File: src/rtl/xif_coproc_ctrl_pkg.sv
// Shared types and constants for the XIF coprocessor controller.
// Included first so every other file can import xif_coproc_pkg::*.
package xif_coproc_pkg;

    localparam int XIF_XLEN  = 32;
    localparam int XIF_ID_W  = 4;
    localparam int XIF_RFW_W = 32;
    localparam int XIF_DEPTH = 4;

    typedef enum logic [1:0] {
        FREE,
        ISSUED,
        COMMITTED,
        KILLED
    } id_state_e;

    typedef struct packed {
        logic [XIF_ID_W-1:0]  id;
        logic [XIF_RFW_W-1:0] data;
        logic [4:0]           rd;
        logic                 we;
        logic                 exc;
        logic [5:0]           exccode;
    } res_entry_t;

    localparam logic [6:0] OPC_OP_FP  = 7'b1010011;
    localparam logic [6:0] OPC_FMADD  = 7'b1000011;
    localparam logic [6:0] OPC_FMSUB  = 7'b1000111;
    localparam logic [6:0] OPC_FNMSUB = 7'b1001011;
    localparam logic [6:0] OPC_FNMADD = 7'b1001111;

    localparam logic [4:0] F5_FCMP   = 5'b10100;
    localparam logic [4:0] F5_FMV_X  = 5'b11100;
    localparam logic [4:0] F5_FCVT_W = 5'b11000;

endpackage

File: src/rtl/xif_coproc_ctrl_if.sv
// Issue/commit/result channels plus the FPU op and result links.
// slave is the coprocessor controller, master drives it.
interface xif_coproc_ctrl_if
    import xif_coproc_pkg::*;
#(
    parameter int XLEN        = XIF_XLEN,
    parameter int X_ID_WIDTH  = XIF_ID_W,
    parameter int X_RFW_WIDTH = XIF_RFW_W
) ();

    logic                   issue_valid;
    logic                   issue_ready;
    logic [XLEN-1:0]        issue_instr;
    logic [X_ID_WIDTH-1:0]  issue_id;
    logic                   issue_accept;
    logic                   issue_writeback;

    logic                   commit_valid;
    logic [X_ID_WIDTH-1:0]  commit_id;
    logic                   commit_kill;

    logic                   op_valid;
    logic                   op_ready;
    logic [XLEN-1:0]        op_instr;
    logic [X_ID_WIDTH-1:0]  op_id;

    logic                   fpu_res_valid;
    logic [X_ID_WIDTH-1:0]  fpu_res_id;
    logic [X_RFW_WIDTH-1:0] fpu_res_data;
    logic [4:0]             fpu_res_rd;
    logic                   fpu_res_exc;
    logic [5:0]             fpu_res_exccode;

    logic                   result_valid;
    logic                   result_ready;
    logic [X_ID_WIDTH-1:0]  result_id;
    logic [X_RFW_WIDTH-1:0] result_data;
    logic [4:0]             result_rd;
    logic                   result_we;
    logic                   result_exc;
    logic [5:0]             result_exccode;

    modport slave (
        input  issue_valid, issue_instr, issue_id,
        output issue_ready, issue_accept, issue_writeback,
        input  commit_valid, commit_id, commit_kill,
        output op_valid, op_instr, op_id,
        input  op_ready,
        input  fpu_res_valid, fpu_res_id, fpu_res_data,
        input  fpu_res_rd, fpu_res_exc, fpu_res_exccode,
        output result_valid, result_id, result_data,
        output result_rd, result_we, result_exc, result_exccode,
        input  result_ready
    );

    modport master (
        output issue_valid, issue_instr, issue_id,
        input  issue_ready, issue_accept, issue_writeback,
        output commit_valid, commit_id, commit_kill,
        input  op_valid, op_instr, op_id,
        output op_ready,
        output fpu_res_valid, fpu_res_id, fpu_res_data,
        output fpu_res_rd, fpu_res_exc, fpu_res_exccode,
        input  result_valid, result_id, result_data,
        input  result_rd, result_we, result_exc, result_exccode,
        output result_ready
    );

endinterface

File: src/rtl/xif_coproc_ctrl_fifo.sv
// Synchronous circular FIFO for FPU result entries; head is read
// straight from storage so it is visible the cycle after the push.
module xif_result_fifo #(
    parameter int W     = 8,
    parameter int DEPTH = 4,
    parameter int CW    = $clog2(DEPTH + 1)
) (
    input  logic          clk,
    input  logic          rst,
    input  logic          push_i,
    input  logic          pop_i,
    input  logic [W-1:0]  data_i,
    output logic [W-1:0]  data_o,
    output logic [CW-1:0] count_o,
    output logic          full_o,
    output logic          empty_o
);
    localparam int PW = (DEPTH > 1) ? $clog2(DEPTH) : 1;

    logic [W-1:0]  mem_q [DEPTH];
    logic [PW-1:0] wr_q, wr_d;
    logic [PW-1:0] rd_q, rd_d;
    logic [CW-1:0] cnt_q, cnt_d;

    function automatic logic [PW-1:0] nxt(input logic [PW-1:0] p);
        return (p == PW'(DEPTH - 1)) ? '0 : p + 1'b1;
    endfunction

    always_comb begin
        wr_d  = push_i ? nxt(wr_q) : wr_q;
        rd_d  = pop_i ? nxt(rd_q) : rd_q;
        cnt_d = cnt_q + CW'(push_i) - CW'(pop_i);
    end

    always_ff @(posedge clk) begin
        if (rst) begin
            wr_q  <= '0;
            rd_q  <= '0;
            cnt_q <= '0;
        end else begin
            wr_q  <= wr_d;
            rd_q  <= rd_d;
            cnt_q <= cnt_d;
        end
    end

    always_ff @(posedge clk) begin
        if (push_i) mem_q[wr_q] <= data_i;
    end

    assign data_o  = mem_q[rd_q];
    assign count_o = cnt_q;
    assign full_o  = (cnt_q == CW'(DEPTH));
    assign empty_o = (cnt_q == '0);

endmodule

File: src/rtl/xif_coproc_ctrl.sv
// XIF coprocessor controller: decode, per-ID commit tracking and
// completion-order retire of FPU results back to the CPU.
module xif_coproc_ctrl
    import xif_coproc_pkg::*;
#(
    parameter int DEPTH = XIF_DEPTH
) (
    input  logic             clk,
    input  logic             rst,
    xif_coproc_ctrl_if.slave bus
);
    localparam int NID = 2 ** XIF_ID_W;
    localparam int CW  = $clog2(DEPTH + 1);

    id_state_e      state_q [NID];
    id_state_e      state_d [NID];
    logic [NID-1:0] wb_q, wb_d;
    logic [CW-1:0]  inflight_q, inflight_d;

    logic [6:0]    opc;
    logic [4:0]    f5;
    logic          dec_acc, dec_wb;
    logic          hs, iss, pop, rv;
    res_entry_t    push_e, head;
    id_state_e     head_st;
    logic [CW-1:0] fifo_cnt;
    logic          fifo_full, fifo_empty;
    logic          unused_fifo;

    always_comb begin
        opc     = bus.issue_instr[6:0];
        f5      = bus.issue_instr[31:27];
        dec_acc = opc inside {OPC_OP_FP, OPC_FMADD, OPC_FMSUB,
                              OPC_FNMSUB, OPC_FNMADD};
        dec_wb  = dec_acc &
                  (f5 inside {F5_FCMP, F5_FMV_X, F5_FCVT_W});
    end

    assign bus.issue_ready = !rst & bus.op_ready &
                             (inflight_q < CW'(DEPTH)) &
                             (state_q[bus.issue_id] == FREE);
    assign hs  = bus.issue_valid & bus.issue_ready;
    assign iss = hs & dec_acc;

    assign bus.issue_accept    = iss;
    assign bus.issue_writeback = hs & dec_wb;
    assign bus.op_valid        = iss;
    assign bus.op_instr        = bus.issue_instr;
    assign bus.op_id           = bus.issue_id;

    always_comb begin
        push_e         = '0;
        push_e.id      = bus.fpu_res_id;
        push_e.data    = bus.fpu_res_data;
        push_e.rd      = bus.fpu_res_rd;
        push_e.we      = wb_q[bus.fpu_res_id];
        push_e.exc     = bus.fpu_res_exc;
        push_e.exccode = bus.fpu_res_exccode;
    end

    xif_result_fifo #(
        .W     ($bits(res_entry_t)),
        .DEPTH (DEPTH),
        .CW    (CW)
    ) u_fifo (
        .clk     (clk),
        .rst     (rst),
        .push_i  (bus.fpu_res_valid),
        .pop_i   (pop),
        .data_i  (push_e),
        .data_o  (head),
        .count_o (fifo_cnt),
        .full_o  (fifo_full),
        .empty_o (fifo_empty)
    );

    // Credit tracking already rules out overflow; count/full are spare.
    assign unused_fifo = ^{fifo_cnt, fifo_full};

    // Head waits while ISSUED, drops silently when KILLED.
    assign head_st = state_q[head.id];
    assign rv  = !fifo_empty & (head_st == COMMITTED);
    assign pop = !fifo_empty &
                 ((head_st == KILLED) | (rv & bus.result_ready));

    assign bus.result_valid   = rv;
    assign bus.result_id      = rv ? head.id : '0;
    assign bus.result_data    = rv ? head.data : '0;
    assign bus.result_rd      = rv ? head.rd : '0;
    assign bus.result_we      = rv & head.we;
    assign bus.result_exc     = rv & head.exc;
    assign bus.result_exccode = rv ? head.exccode : '0;

    always_comb begin
        state_d    = state_q;
        wb_d       = wb_q;
        inflight_d = inflight_q + CW'(iss) - CW'(pop);
        if (pop) state_d[head.id] = FREE;
        if (bus.commit_valid && state_q[bus.commit_id] == ISSUED)
            state_d[bus.commit_id] = bus.commit_kill ? KILLED : COMMITTED;
        if (iss) begin
            state_d[bus.issue_id] = ISSUED;
            wb_d[bus.issue_id]    = dec_wb;
        end
    end

    always_ff @(posedge clk) begin
        if (rst) begin
            for (int i = 0; i < NID; i++) state_q[i] <= FREE;
            wb_q       <= '0;
            inflight_q <= '0;
        end else begin
            state_q    <= state_d;
            wb_q       <= wb_d;
            inflight_q <= inflight_d;
        end
    end

endmodule

File: src/flat_wrapper.sv
// flat-port wrapper written by rule: the top's interface ports become plain ports
module xif_coproc_ctrl_flat import xif_coproc_pkg::*;
#(
    parameter int DEPTH = XIF_DEPTH
)
  (clk, rst, bus_issue_valid, bus_issue_instr, bus_issue_id, bus_issue_ready, bus_issue_accept, bus_issue_writeback, bus_commit_valid, bus_commit_id, bus_commit_kill, bus_op_valid, bus_op_instr, bus_op_id, bus_op_ready, bus_fpu_res_valid, bus_fpu_res_id, bus_fpu_res_data, bus_fpu_res_rd, bus_fpu_res_exc, bus_fpu_res_exccode, bus_result_valid, bus_result_id, bus_result_data, bus_result_rd, bus_result_we, bus_result_exc, bus_result_exccode, bus_result_ready);
  xif_coproc_ctrl_if bus_i ();
  input  logic clk;
  input  logic rst;
  input wire logic [$bits(bus_i.issue_valid)-1:0] bus_issue_valid;
  input wire logic [$bits(bus_i.issue_instr)-1:0] bus_issue_instr;
  input wire logic [$bits(bus_i.issue_id)-1:0] bus_issue_id;
  output wire logic [$bits(bus_i.issue_ready)-1:0] bus_issue_ready;
  output wire logic [$bits(bus_i.issue_accept)-1:0] bus_issue_accept;
  output wire logic [$bits(bus_i.issue_writeback)-1:0] bus_issue_writeback;
  input wire logic [$bits(bus_i.commit_valid)-1:0] bus_commit_valid;
  input wire logic [$bits(bus_i.commit_id)-1:0] bus_commit_id;
  input wire logic [$bits(bus_i.commit_kill)-1:0] bus_commit_kill;
  output wire logic [$bits(bus_i.op_valid)-1:0] bus_op_valid;
  output wire logic [$bits(bus_i.op_instr)-1:0] bus_op_instr;
  output wire logic [$bits(bus_i.op_id)-1:0] bus_op_id;
  input wire logic [$bits(bus_i.op_ready)-1:0] bus_op_ready;
  input wire logic [$bits(bus_i.fpu_res_valid)-1:0] bus_fpu_res_valid;
  input wire logic [$bits(bus_i.fpu_res_id)-1:0] bus_fpu_res_id;
  input wire logic [$bits(bus_i.fpu_res_data)-1:0] bus_fpu_res_data;
  input wire logic [$bits(bus_i.fpu_res_rd)-1:0] bus_fpu_res_rd;
  input wire logic [$bits(bus_i.fpu_res_exc)-1:0] bus_fpu_res_exc;
  input wire logic [$bits(bus_i.fpu_res_exccode)-1:0] bus_fpu_res_exccode;
  output wire logic [$bits(bus_i.result_valid)-1:0] bus_result_valid;
  output wire logic [$bits(bus_i.result_id)-1:0] bus_result_id;
  output wire logic [$bits(bus_i.result_data)-1:0] bus_result_data;
  output wire logic [$bits(bus_i.result_rd)-1:0] bus_result_rd;
  output wire logic [$bits(bus_i.result_we)-1:0] bus_result_we;
  output wire logic [$bits(bus_i.result_exc)-1:0] bus_result_exc;
  output wire logic [$bits(bus_i.result_exccode)-1:0] bus_result_exccode;
  input wire logic [$bits(bus_i.result_ready)-1:0] bus_result_ready;
  assign bus_i.issue_valid = bus_issue_valid;
  assign bus_i.issue_instr = bus_issue_instr;
  assign bus_i.issue_id = bus_issue_id;
  assign bus_issue_ready = bus_i.issue_ready;
  assign bus_issue_accept = bus_i.issue_accept;
  assign bus_issue_writeback = bus_i.issue_writeback;
  assign bus_i.commit_valid = bus_commit_valid;
  assign bus_i.commit_id = bus_commit_id;
  assign bus_i.commit_kill = bus_commit_kill;
  assign bus_op_valid = bus_i.op_valid;
  assign bus_op_instr = bus_i.op_instr;
  assign bus_op_id = bus_i.op_id;
  assign bus_i.op_ready = bus_op_ready;
  assign bus_i.fpu_res_valid = bus_fpu_res_valid;
  assign bus_i.fpu_res_id = bus_fpu_res_id;
  assign bus_i.fpu_res_data = bus_fpu_res_data;
  assign bus_i.fpu_res_rd = bus_fpu_res_rd;
  assign bus_i.fpu_res_exc = bus_fpu_res_exc;
  assign bus_i.fpu_res_exccode = bus_fpu_res_exccode;
  assign bus_result_valid = bus_i.result_valid;
  assign bus_result_id = bus_i.result_id;
  assign bus_result_data = bus_i.result_data;
  assign bus_result_rd = bus_i.result_rd;
  assign bus_result_we = bus_i.result_we;
  assign bus_result_exc = bus_i.result_exc;
  assign bus_result_exccode = bus_i.result_exccode;
  assign bus_i.result_ready = bus_result_ready;
  xif_coproc_ctrl #(.DEPTH(DEPTH)) u_core (.clk(clk), .rst(rst), .bus(bus_i));
endmodule
File: config.mk
export PLATFORM = ihp-sg13g2
export DESIGN_NAME = xif_coproc_ctrl_flat
export DESIGN_NICKNAME = d
export VERILOG_FILES = /design/src/rtl/xif_coproc_ctrl_pkg.sv /design/src/rtl/xif_coproc_ctrl_if.sv /design/src/rtl/xif_coproc_ctrl_fifo.sv /design/src/rtl/xif_coproc_ctrl.sv /design/src/flat_wrapper.sv
export SDC_FILE = /design/constraint.sdc
export NUM_CORES = 1
export LEC_CHECK = 0
export ABC_AREA = 1
export BUFFER_PORTS_ARGS = -buffer_cell sg13g2_buf_2
export CAP_MARGIN = 20
export CORE_UTILIZATION = 44
export DETAILED_ROUTE_END_ITERATION = 6
export GPL_ROUTABILITY_DRIVEN = 0
export PLACE_DENSITY = 0.74
export SYNTH_ARGS = -nofsm -noshare
export SYNTH_HDL_FRONTEND = slang
export SYNTH_SLANG_ARGS = --single-unit
File: constraint.sdc
create_clock -name clk -period 2.1 [get_ports clk]
set_input_delay 0.42 -clock clk [delete_from_list [all_inputs] [get_ports clk]]
set_output_delay 0.42 -clock clk [all_outputs]
set_load 0.01 [all_outputs]
# Word level (Yosys, flattened, before mapping)
# Memory sizes are Yosys's and may differ from the RTL's. A register that Yosys moved wholly into a read port is not among the register bits.
# Cells that the tools add are included.
# Widths: inputs -> output; s select.
[totals]
register_bits = 58
latch_bits = 0
ramBits = 196
romBits = 0
in_bits = 96
output_inout_bits = 90
wordCells = 118
memories = 1
[memory_table]
columns = ["memory", "words", "width", "rd", "rd_clocked_by_memory_dff", "wr", "line", "text"]
rows = [
  ["u_core.u_fifo.mem_q", 4, 49, 1, 1, 1, "xif_coproc_ctrl_fifo.sv:20", "logic [W-1:0] mem_q [DEPTH];"],
]
[classes]
addsub = 6
multipliers = 0
div_mod_pow = 0
n_lt_le_gt_ge = 10
n_eq_ne = 13
shifts = 0
n_mux = 35
bitwise = 21
n_reduce_logical = 11
[ops]
columns = ["operator", "count"]
rows = [
  ["$mux 32", 4],
  ["$eq 7x7->1 const B", 5],
  ["$and 32x32->32", 1],
  ["$bwmux 32", 1],
  ["$not 32->32", 1],
  ["$mux 2", 13],
  ["$bmux 2 s4", 3],
  ["$demux 2 s4", 3],
  ["$and 16x16->16", 1],
  ["$bwmux 16", 1],
  ["$not 16->16", 1],
  ["$or 16x16->16", 1],
  ["$eq 5x5->1 const B", 3],
  ["$ge 5x5->1 const B", 3],
  ["$lt 5x1->1 const B", 3],
  ["$not 4->5", 3],
  ["$and 1x1->1", 12],
  ["$lt 4x5->1 const B", 2],
  ["$eq 2x2->1 const B", 4],
  ["$add 3x1->3", 2],
  ["$mux 6", 1],
  ["$sub 3x1->3", 2],
  ["$logic_and 1x1->1", 5],
  ["$mux 1", 5],
  ["other kinds (14)", 16],
]

# Depth between registers and ports, before layout
# Gate-level depths: netlist of run 1.
[logic_depth]
word_depth = 14
mapped_depth = 21
ltp_nobuf = 19

# Hierarchy
# From an unflattened synthesis of run 1, not the netlist that was laid out.
[unflattened]
hier_cells = 1646
hier_area_um2 = 24557.2
[by_module_without_submodules]
columns = ["module", "n_inst", "cells_per_inst", "area_each_um2", "seq_area_each_um2"]
rows = [
  ["xif_result_fifo", 1, 1010, 17115.2, 10042.7],
  ["xif_coproc_ctrl", 1, 636, 7442.0, 2498.4],
]

# Worst setup path after synthesis of run 1
# No wires, ideal clock.
[synth_timing]
path_type = "flip-flop to output port"
startpoint = "reg (tool-made name)"
endpoint = "out bus_result_data[0]"
arrival_ns = 1.557
t_required_ns = 1.680
slack_ns = 0.123
stages_incl_launch_ff = 19
n_path_buf = 4
path_cell_list = "dfrbpq_1 > buf_8 > nand2_2 > nand3_1 > nand2_2 > buf_8 > nor2_2 > nand2_1 > nand2_1 > nor2_1 > nor2_1 > nor2_1 > a21oi_2 > inv_1 > nor2_1 > inv_1 > buf_4 > buf_4 > a221oi_1"
[synth_rtl]
columns = ["item", "line", "text"]
rows = [
  ["end: declaration", "flat_wrapper.sv:31", "output wire logic [$bits(bus_i.result_data)-1:0] bus_result_data;"],
]

==> results.md, run 1 <==
* Status: finished with violations
* Failing checks: setup timing
* Worst relative slew slack at 0.867
* Critical path's top delay family: buffers and inverters
* Htree depth at 3
* Metal3 WL post-DR at ~23 mm
* Largest net degree at the start of global routing at 9
* Global-route usage over all layers at 0.0927
* Final worst setup slack at -0.360 ns
* Worst VDD drop at a little over 0.01 V
* Number of global-route vias before repair at around 12000
* Metal4 WL post-DR at 1.97 mm
* Worst hold slack at around 0.29 ns
* Pre-CTS setup slack at -0.0998 ns
* Pwr/cell area at between 400 and 500 mW/mm^2
* Root buffer cell: buf_8
* Cells along the critical path: buf_8, nand2_2, nand3_1, nand2_2, buf_1, nor2_2, buf_2, nand2_1, nand2_1, nor2_1, nor2b_1, nor2_2, nand2_2, nor2_2, inv_2, buf_16, buf_16, buf_16, a221oi_1, buf_2
* Largest family of logic cells by synthesized area: simple AND/OR/NAND/NOR gates
* Tightest Hold Check Type: register to register
* Diode count at 0
* RSZ-0062 raised after global routing: yes
* Synth Flop Type: dfrbpq_1
* Nature of the critical path startpoint: register
* Maxcap violations at 0
* Core Area at 0.0524 mm^2
* Average cell area after synthesis at about 15 um^2
* F_max at about 410 MHz
* WP buf/inv at 8
* Clk sinks at roughly 260
* Final Max Tran Viols at 0
* # Taps at 0
* Max-fanout violation count at 0
* Num CTS Buffers at between 40 and 50
* Fillcell total at 2899
* Final period util at 1.17
* Detail Route Antenna Nets at 0
* Metal2 Routed Length at between 20 and 30 mm
* DR pass1 iterations at 5
* CTS Buffer Depth at 3
* Io pins at 186
* DR WL/cell at approximately 24 um
* Crit path DAT at around 2.0 ns
* First-pass GRT wire length at ~79 mm
* Antenna violations before repair at 0
* Row Count at 60
* Via Count at between 10000 and 15000
* Initial drt markers at 778
* Final Total Pwr at 0.0133 W
* Ratio of cells with drive above 1 in the final layout at 0.145
* Synth warn at 1
* Yosys cell types at 31
* Dpl hpwl at a little under 40 mm
* Highest Signal Layer: Metal5
* Congestion Overflow GR at 0
* Via/cell ratio at 5.72
* Synth cell count leaders: 381 x nand2_1, 256 x dfrbpq_1, 199 x a21oi_1, 186 x o21ai_1, 123 x buf_1
* Nets at around 2200
* Layout area overhead at 25.4%
* DP Area at 0.0273 mm^2
* Synthesized instance count at approximately 1600
* Compound-Gate Fraction of Synth Area at 0.187
* Area taken by multi-input logic gates at between 0.009 and 0.01 mm^2
* CP max stage delay at between 0.2 and 0.25 ns
* Mapped Area at roughly 0.024 mm^2
* Seq. cell area at between 0.01 and 0.015 mm^2
* Worst-Skew Late Latency at 0.30 ns
* Critical path required time at approximately 1.7 ns
* Simple-gate area share of the yosys netlist at 0.205
* Leakage power at between 1500 and 2000 nW
* Post-synth top area cell: dfrbpq_1
* Area contributors post-synth: dfrbpq_1 53%, nand2_1 12%, a21oi_1 7.7%
* Clock-pin slew on the worst setup and hold paths at roughly 0.03 ns
* Post-Route WL at 51.1 mm
* Multiplexer share of the synthesized area at 0
* TritonCTS clock tree: built
* Skew final at about 0.0095 ns
* Utilization after layout at 0.564
* Sequential cell area fraction in the yosys report at 0.532
* Final Setup Violations at 71
* Die area at approximately 0.071 mm^2
* Critical path class: register to output pin
* XOR/XNOR Fraction of Synth Area at 0.00246
* Slew @ Worst Pin at roughly 0.33 ns
* DRC Markers at 0
* Master of the slowest instance on the critical path: dfrbpq_2
* Initial Util at 0.450
* Design Area, Final at just under 0.03 mm^2
* Final min period at ~2.5 ns
* Yosys reg bits at 256
* Synth top area share at 0.532
* Worst Path Max Fanout at 8
* CP Capture Type: output pin
* Final hold vios at 0
* Most common cell in the synthesized netlist: nand2_1
* I/O Buffers at approximately 150
* Die height at 266 um
* Die Wd at 266 um
layout make-up:
type | count | share of cell area
Tie cell | 256 | 0.0629
Multi-Input combinational cell | 1078 | 0.320
Timing Repair Buffer | 371 | 0.115
Sequential cell | 256 | 0.425
Inverter | 110 | 0.0209
Clock buffer | 41 | 0.0563
cells in the final DEF, fill, tap and decap left out, types with 2 or more instances in the layout:
| cell type | instances |
|---|---|
| xor2_1 | 2 |
| a22oi_1 | 19 |
| nand2_1 | 353 |
| nor4_1 | 3 |
| a21oi_1 | 194 |
| inv_1 | 103 |
| nand3_1 | 59 |
| a221oi_1 | 45 |
| nor3_1 | 10 |
| buf_8 | 19 |
| nand4_1 | 3 |
| nor2b_2 | 4 |
| nor2_1 | 98 |
| nand2_2 | 40 |
| nor2_2 | 17 |
| inv_2 | 5 |
| dfrbpq_2 | 2 |
| buf_16 | 37 |
| inv_4 | 2 |
| tiehi | 256 |
| buf_2 | 164 |
| nand2b_1 | 7 |
| and3_1 | 2 |
| o21ai_1 | 186 |
| nor2b_1 | 18 |
| dfrbpq_1 | 254 |
| buf_4 | 9 |
| buf_1 | 183 |
| xnor2_1 | 2 |
| a21oi_2 | 7 |
| and2_1 | 6 |
state kept, by name, indices dropped and copies added, names as in the netlist, named ones only:
register               count
u_core.wb_q               16
u_core.u_fifo.count_o      3
u_core.inflight_q          3
u_core.state_q            32
u_core.u_fifo.rd_q         2
u_core.u_fifo.wr_q         2
u_core.u_fifo.mem_q      196
per-layer routing:
metal / GRT usage / vias up
Metal5: 0 / -
Metal3: 0.148 / 356
Metal2: 0.227 / 5460
Metal1: - / 6254
Metal4: 0.00341 / 16
repair_timing:
item / 4_1_cts / 5_1_grt
setup buffers: 22 / 9
pin swaps: 12 / 26
setup endpoints to repair: 56 / 93
hold buffers: 0 / 0
resized for setup: 31 / 38
tightest hold or removal path: stages (launching register included):
cell	delay, ns
dfrbpq_1	0.17
nand2_1	0.04
o21ai_1	0.04
cell families after synthesis:
kind of cell	after synthesis
AOI/OAI and AO/OA	452
xor gates and xnor gates	4
buffers and inverters	245
DFF	256
other	1
and+or+nand+nor	622
power breakdown:
| group | total (W) | switching [W] | internal (W) |
|---|---|---|---|
| registers | 0.00819 | 0.000332 | 0.00786 |
| logic | 0.00113 | 0.000665 | 0.000463 |
| clock network | 0.00395 | 0.00143 | 0.00253 |
path summary, 6_finish.rpt:
path | from | endpoint | slack [ns] | cells after the start
max reg2reg | register | u_core.state_q[4]$_SDFF_PP0_ | -0.08 | 23
min reg2reg | u_core.u_fifo.mem_q[0][7]$_DFFE_PP_ | u_core.u_fifo.mem_q[0][7]$_DFFE_PP_ | 0.29 | 2
max | register | bus_result_data[27] | -0.36 | 20
min | u_core.u_fifo.mem_q[0][7]$_DFFE_PP_ | u_core.u_fifo.mem_q[0][7]$_DFFE_PP_ | 0.29 | 2
stage by stage:
step	setup TNS (ns)	instances
4_1_cts	-13.22	2105
3_3_place_gp	-0.973	2047
3_5_place_dp	-2.56	2047
2_1_floorplan	0	1835
6_report	-15.26	2112
5_1_grt	-28.74	2112
Note: power is estimated with default switching activity, not from simulation.
==> run 2, diff against run 1 <==
==> constraint.sdc (replaced) <==
create_clock -name clk -period 2.9 [get_ports clk]
set_input_delay 0.58 -clock clk [delete_from_list [all_inputs] [get_ports clk]]
set_output_delay 0.58 -clock clk [all_outputs]
set_load 0.01 [all_outputs]
==> results.md, run 2 (synthesis results as in run 1) <==
* Final Max Tran Viols at 0 (unchanged)
* Final Instance Count excl. Fillers at 2024 (-4.2%)
* TritonCTS clock tree: built
* Global-route usage over all layers at 0.0906 (-0.00214)
* CP Capture Type: output pin
* Design Area, Final at 0.0284 mm^2 (-4.0%)
* Die Wd at 266 um (unchanged)
* Via/cell ratio at 5.84 (+2.1%)
* Clk sinks at 256 (unchanged)
* Metal3 WL post-DR at 22.4 mm (-0.91%)
* Worst relative slew slack at 0.866 (-0.000901)
* Placed cell count at 1977 (-3.4%)
* Core Area at 0.0524 mm^2 (unchanged)
* Post-Route WL at 49.9 mm (-2.5%)
* Max-fanout violation count at 0 (unchanged)
* Critical path class: register to output pin
* Reg with most FFs: u_core.u_fifo.mem_q
* Final hold vios at 0 (unchanged)
* Highest Signal Layer: Metal5
* Diode count at 0 (unchanged)
* Initial Util at 0.450 (unchanged)
* CTS Buffer Depth at 3 (unchanged)
* # Taps at 0 (unchanged)
* Initial drt markers at 658 (-15%)
* Biggest regs: u_core.u_fifo.mem_q x196, u_core.state_q x32, u_core.wb_q x16
* Worst VDD drop at 0.00575 V (-43%)
* Tightest Hold Check Type: register to register
* Antenna violations before repair at 0 (unchanged)
* Worst Path Max Fanout at 8 (unchanged)
* DP Area at 0.0266 mm^2 (-2.5%)
* Io pins at 186 (unchanged)
* Flop2flop setup slack at 0.77 ns (+0.85 ns)
* Master of the slowest instance on the critical path: dfrbpq_2
* Crit path DAT at 2.10 ns (+0.06 ns)
* Ratio of cells with drive above 1 in the final layout at 0.115 (-0.0302)
* CP max stage delay at 0.23 ns (about the same)
* Root buffer cell: buf_8
* Nets at 2122 (-4.0%)
* Critical path's top delay family: simple AND/OR/NAND/NOR gates
* Status: complete, no violations
* I/O Buffers at 145 (unchanged)
* Critical path required time at 2.32 ns (+0.64 ns)
* Clock-pin slew on the worst setup and hold paths at 0.03 ns (about the same)
* Nature of the critical path startpoint: register
* Commonest cells after routing, fill and taps aside: 381 x nand2_1, 256 x tiehi, 254 x dfrbpq_1
* Detail Route Antenna Nets at 0 (unchanged)
* Leakage power at 1640 nW (+3.7%)
* Cells along the critical path: inv_4, nand2_1, nor2b_2, nor2_2, nor2_2, nand2_1, nand2_1, nor2_1, nor2_1, nor2_2, nand2_1, nor2_2, inv_2, buf_4, buf_4, a221oi_1, buf_2
* Final min period at around 2.7 ns
* F_max at approximately 370 MHz
* Metal4 WL post-DR at 2.43 mm (+23%)
* WP buf/inv at 5 (-3)
* Num CTS Buffers at 41 (unchanged)
* Cts-stage hold buffer count at 0 (unchanged)
* Final Setup Violations at 0 (-100%)
* Congestion Overflow GR at 0 (unchanged)
* Via Count at 11800 (-2.2%)
* Pwr/cell area at 337 mW/mm^2 (-25%)
* Slew @ Worst Pin at 0.336 ns (+0.00226 ns)
* DR pass1 iterations at 5 (unchanged)
* Most common cell after layout, fill and taps aside: nand2_1
* Largest net degree at the start of global routing at 9 (unchanged)
* Final period util at 0.924
* Maxcap violations at 0 (unchanged)
* Number of global-route vias before repair at 12000 (-1.1%)
* Row Count at 60 (unchanged)
* Dpl hpwl at 39.3 mm (-0.73%)
* Worst-Skew Late Latency at 0.29 ns (about the same)
* DRC Markers at 0 (unchanged)
* Metal2 Routed Length at 24.9 mm (-5.9%)
* Layout area overhead at 20.3%
* First-pass GRT wire length at 77.3 mm (-2.0%)
* Die height at 266 um (unchanged)
* Htree depth at 3 (unchanged)
* Number of flip-flops in the largest register at 196 (unchanged)
* DR WL/cell at 24.6 um (+1.7%)
* Skew final at 0.00679 ns (-0.00274 ns)
* Die area at 0.0710 mm^2 (unchanged)
[run 2: cell types whose count changed in the layout (fill, tap and decap cells not counted), sizes merged]
cell	before	now
buf	412	324
[run 2: path summary, 6_finish.rpt]
kind                                                      startpoint                                   end  cells past startpoint
worst min-delay path            u_core.u_fifo.mem_q[2][30]$_DFFE_PP_  u_core.u_fifo.mem_q[2][30]$_DFFE_PP_                      2
worst min register to register  u_core.u_fifo.mem_q[2][30]$_DFFE_PP_  u_core.u_fifo.mem_q[2][30]$_DFFE_PP_                      2
worst max-delay path                                        register                   bus_result_data[11]                     17
worst max register to register                              register         u_core.state_q[12]$_SDFF_PP0_                     17
[run 2: metrics by stage]
| stage | setup TNS [ns] | hold WS (ns) | util | worst slack (ns) | total power, W |
|---|---|---|---|---|---|
| finish | 0 | 0.287 | 0.541 | 0.219 | 0.00954 |
| global route | -0.0207 | 0.297 | 0.541 | -0.0107 | 0.00986 |
| CTS | 0 | 0.287 | 0.540 | 0.00308 | 0.00956 |
| detailed placement | 0 | 0.279 | 0.508 | 0.153 | 0.00672 |
| global placement | 0 | 0.277 | 0.508 | 0.324 | 0.00666 |
| floorplan | 0 | 0.266 | - | 0.763 | 0.00646 |
[run 2: tightest hold or removal path: cells and delay by family, from the launching register on]
kind / cells / cell delay [ns]
flip-flops: 1 / 0.17
AND/OR/NAND/NOR: 1 / 0.04
AO/OA/AOI/OAI: 1 / 0.04
[run 2: power breakdown]
group / switching (W) / internal (W) / total [W]
sequential: 0.000248 / 0.00569 / 0.00594
clock: 0.000998 / 0.00183 / 0.00283
combinational: 0.000463 / 0.000311 / 0.000775
[run 2: layout make-up]
class | instances | area [um^2]
Inverter | 110 | 613
Fill cell | 2960 | 24000
Multi-Input combinational cell | 1078 | 9300
Tie cell | 256 | 1860
Timing Repair Buffer | 283 | 2370
Sequential cell | 256 | 12500
Clock buffer | 41 | 1660
[run 2: metal layers]
metal,global-route usage,vias up
Metal2,0.215,5355
Metal4,0.00511,13
Metal5,0,-
Metal1,-,6084
Metal3,0.149,371
[run 2: repair_timing]
item	in CTS	in global routing
pin swaps	0	4
setup buffers	0	6
setup endpoints to repair	42	48
resized for setup	8	10
==> run 3, diff against run 2 <==
==> constraint.sdc (replaced) <==
create_clock -name clk -period 2.9 [get_ports clk]
set_input_delay 0.145 -clock clk [delete_from_list [all_inputs] [get_ports clk]]
set_output_delay 0.145 -clock clk [all_outputs]
set_load 0.01 [all_outputs]
==> results.md, run 3 (synthesis results as in run 1) <==
* Status: complete, no violations
* Utilization after layout at 0.540 (-0.00146)
* Die area at 0.0710 mm^2 (unchanged)
* # Taps at 0 (unchanged)
* Critical path required time at 2.76 ns (+0.44 ns)
* Flop2flop setup slack at 0.70 ns (-0.07 ns)
* Global-route usage over all layers at 0.0887 (-0.00192)
* Ratio of cells with drive above 1 in the final layout at 0.111 (-0.00428)
* Initial Util at 0.450 (unchanged)
* Worst Path Max Fanout at 8 (unchanged)
* Initial drt markers at 665 (+1.1%)
* Worst Hold Path EP: u_core.u_fifo.wr_q[0]$_SDFFE_PP0P_
* Reg with most FFs: u_core.u_fifo.mem_q
* Final worst setup slack at 0.272 ns (+0.0523 ns)
* Most common cell after layout, fill and taps aside: nand2_1
* Max-fanout violation count at 0 (unchanged)
* Congestion Overflow GR at 0 (unchanged)
* Commonest cells after routing, fill and taps aside: 381 x nand2_1, 256 x dfrbpq_1, 256 x tiehi
* RSZ-0062 raised after global routing: no
* Worst relative slew slack at 0.856 (-0.0102)
* Via/cell ratio at 5.81 (-0.53%)
* Worst-Skew Late Latency at 0.29 ns (about the same)
* Io pins at 186 (unchanged)
* DR WL/cell at 24.1 um (-2.1%)
* Worst VDD drop at 0.0157 V (+170%)
* CP max stage delay at 0.27 ns (+0.04 ns)
* Die height at 266 um (unchanged)
* Final Max Tran Viols at 0 (unchanged)
* Tightest Hold Check Type: input port to register
* Min-delay src: bus_fpu_res_valid
* Row Count at 60 (unchanged)
* Master of the slowest instance on the critical path: dfrbpq_1
* Skew final at 0.00857 ns (+0.00178 ns)
* Cells along the critical path: inv_4, nand2_1, nand3_1, nand2_2, buf_1, nor2_2, nand2_1, nand2_1, nor2_1, nor2_1, nor2_1, a21oi_2, inv_1, nor2_1, inv_2, buf_2, buf_2, buf_2, a221oi_1, buf_2
* Maxcap violations at 0 (unchanged)
* Die Wd at 266 um (unchanged)
* CTS Buffer Depth at 3 (unchanged)
* Metal4 WL post-DR at 2.20 mm (-9.5%)
* Reg2reg path depth at 20 (+3)
* Antenna violations before repair at 0 (unchanged)
* Final Total Pwr at 0.00954 W (about the same)
* Largest net degree at the start of global routing at 9 (unchanged)
* Critical path class: register to output pin
* Detail Route Antenna Nets at 0 (unchanged)
* DR pass1 iterations at 5 (unchanged)
* Metal2 Routed Length at 24.6 mm (-1.1%)
* Pre-CTS setup slack at 0.447 ns (+0.293 ns)
* Post-Route WL at 48.7 mm (-2.3%)
* Crit path DAT at 2.48 ns (+0.38 ns)
* Biggest regs: u_core.u_fifo.mem_q x196, u_core.state_q x32, u_core.wb_q x16
* Pwr/cell area at 337 mW/mm^2 (+0.24%)
* Final min period at 2.63 ns (-0.0523 ns)
* Diode count at 0 (unchanged)
* Setup_tns at 0 ns (unchanged)
* RR Endpoint: u_core.inflight_q[2]$_SDFF_PP0_
* Number of global-route vias before repair at 11700 (-2.6%)
* Core Area at 0.0524 mm^2 (unchanged)
* Final hold vios at 0 (unchanged)
* I/O Buffers at 145 (unchanged)
* Slew @ Worst Pin at 0.361 ns (+0.0255 ns)
* Final period util at 0.906 (-0.0180)
* CP Capture Type: output pin
* Leakage power at 1650 nW (+0.48%)
* F_max at 380 MHz (+2.0%)
* Hold path cells at 3 (+1)
* Via Count at 11700 (-0.68%)
* Nets at 2119 (-0.14%)
* Metal3 WL post-DR at 21.8 mm (-2.7%)
* Htree depth at 3 (unchanged)
* TritonCTS clock tree: built
* Root buffer cell: buf_8
* DRC Markers at 0 (unchanged)
* Dpl hpwl at 38.6 mm (-1.8%)
* First-pass GRT wire length at 75.3 mm (-2.6%)
* Layout area overhead at 20.0%
* Num CTS Buffers at 41 (unchanged)
* Clock-pin slew on the worst setup and hold paths at 0.03 ns (about the same)
* Number of flip-flops in the largest register at 196 (unchanged)
* Final Setup Violations at 0 (unchanged)
* Clk sinks at 256 (unchanged)
* Nature of the critical path startpoint: register
run 3: cell count changes in the layout (fill, tap and decap cells not counted), sizes merged:
cell,change
buf,-3
run 3: layout make-up:
class | count | area (um^2)
Fill cell | 2921 | 24100
Tie cell | 256 | 1860
Timing Repair Buffer | 280 | 2300
Inverter | 110 | 613
Multi-Input combinational cell | 1078 | 9290
Clock buffer | 41 | 1660
Sequential cell | 256 | 12500
run 3: through the flow:
| stage | cells | hold WS (ns) | area, um^2 |
|---|---|---|---|
| final | 2021 | 0.0778 | 28300 |
| after global routing | 2021 | 0.0584 | 28300 |
| after CTS | 2018 | 0.0528 | 28200 |
| after detailed placement | 1977 | 0.279 | 26600 |
| after global placement | 1977 | 0.277 | 26600 |
| after floorplan | 1835 | 0.266 | 25400 |
run 3: worst max-delay path by stage:
stage	from	end	slack, ns	depth (start not counted)
finish	register	bus_result_exccode[0]	0.27	20
global route	register	bus_result_exccode[0]	0.002	20
CTS	register	bus_result_exccode[0]	0.11	21
detailed placement	register	bus_result_exccode[0]	0.45	21
global placement	register	bus_result_data[21]	0.59	21
floorplan	register	bus_result_data[0]	1.20	18
run 3: worst max-delay path, delay by kind of cell, from the launching register on:
family / cells / cell delay [ns]
buffers and inverters: 8 / 0.90
and+or+nand+nor: 10 / 0.78
DFF: 1 / 0.27
AOI/OAI and AO/OA: 2 / 0.25
run 3: repair_timing:
item                       CTS  global route
setup endpoints to repair    0            25
setup buffers                0             3
resized for setup            0             4
hold buffers                 0             0
run 3: power breakdown:
part           switching (W)  total [W]  internal (W)
combinational       0.000456   0.000764      0.000307
sequential          0.000247    0.00594       0.00569
clock                0.00101    0.00284       0.00183
run 3: routing by layer:
metal   GRT usage  share of wire
Metal5          0         0.0025
Metal4    0.00414          0.045
Metal3      0.142           0.45
Metal2      0.215           0.51
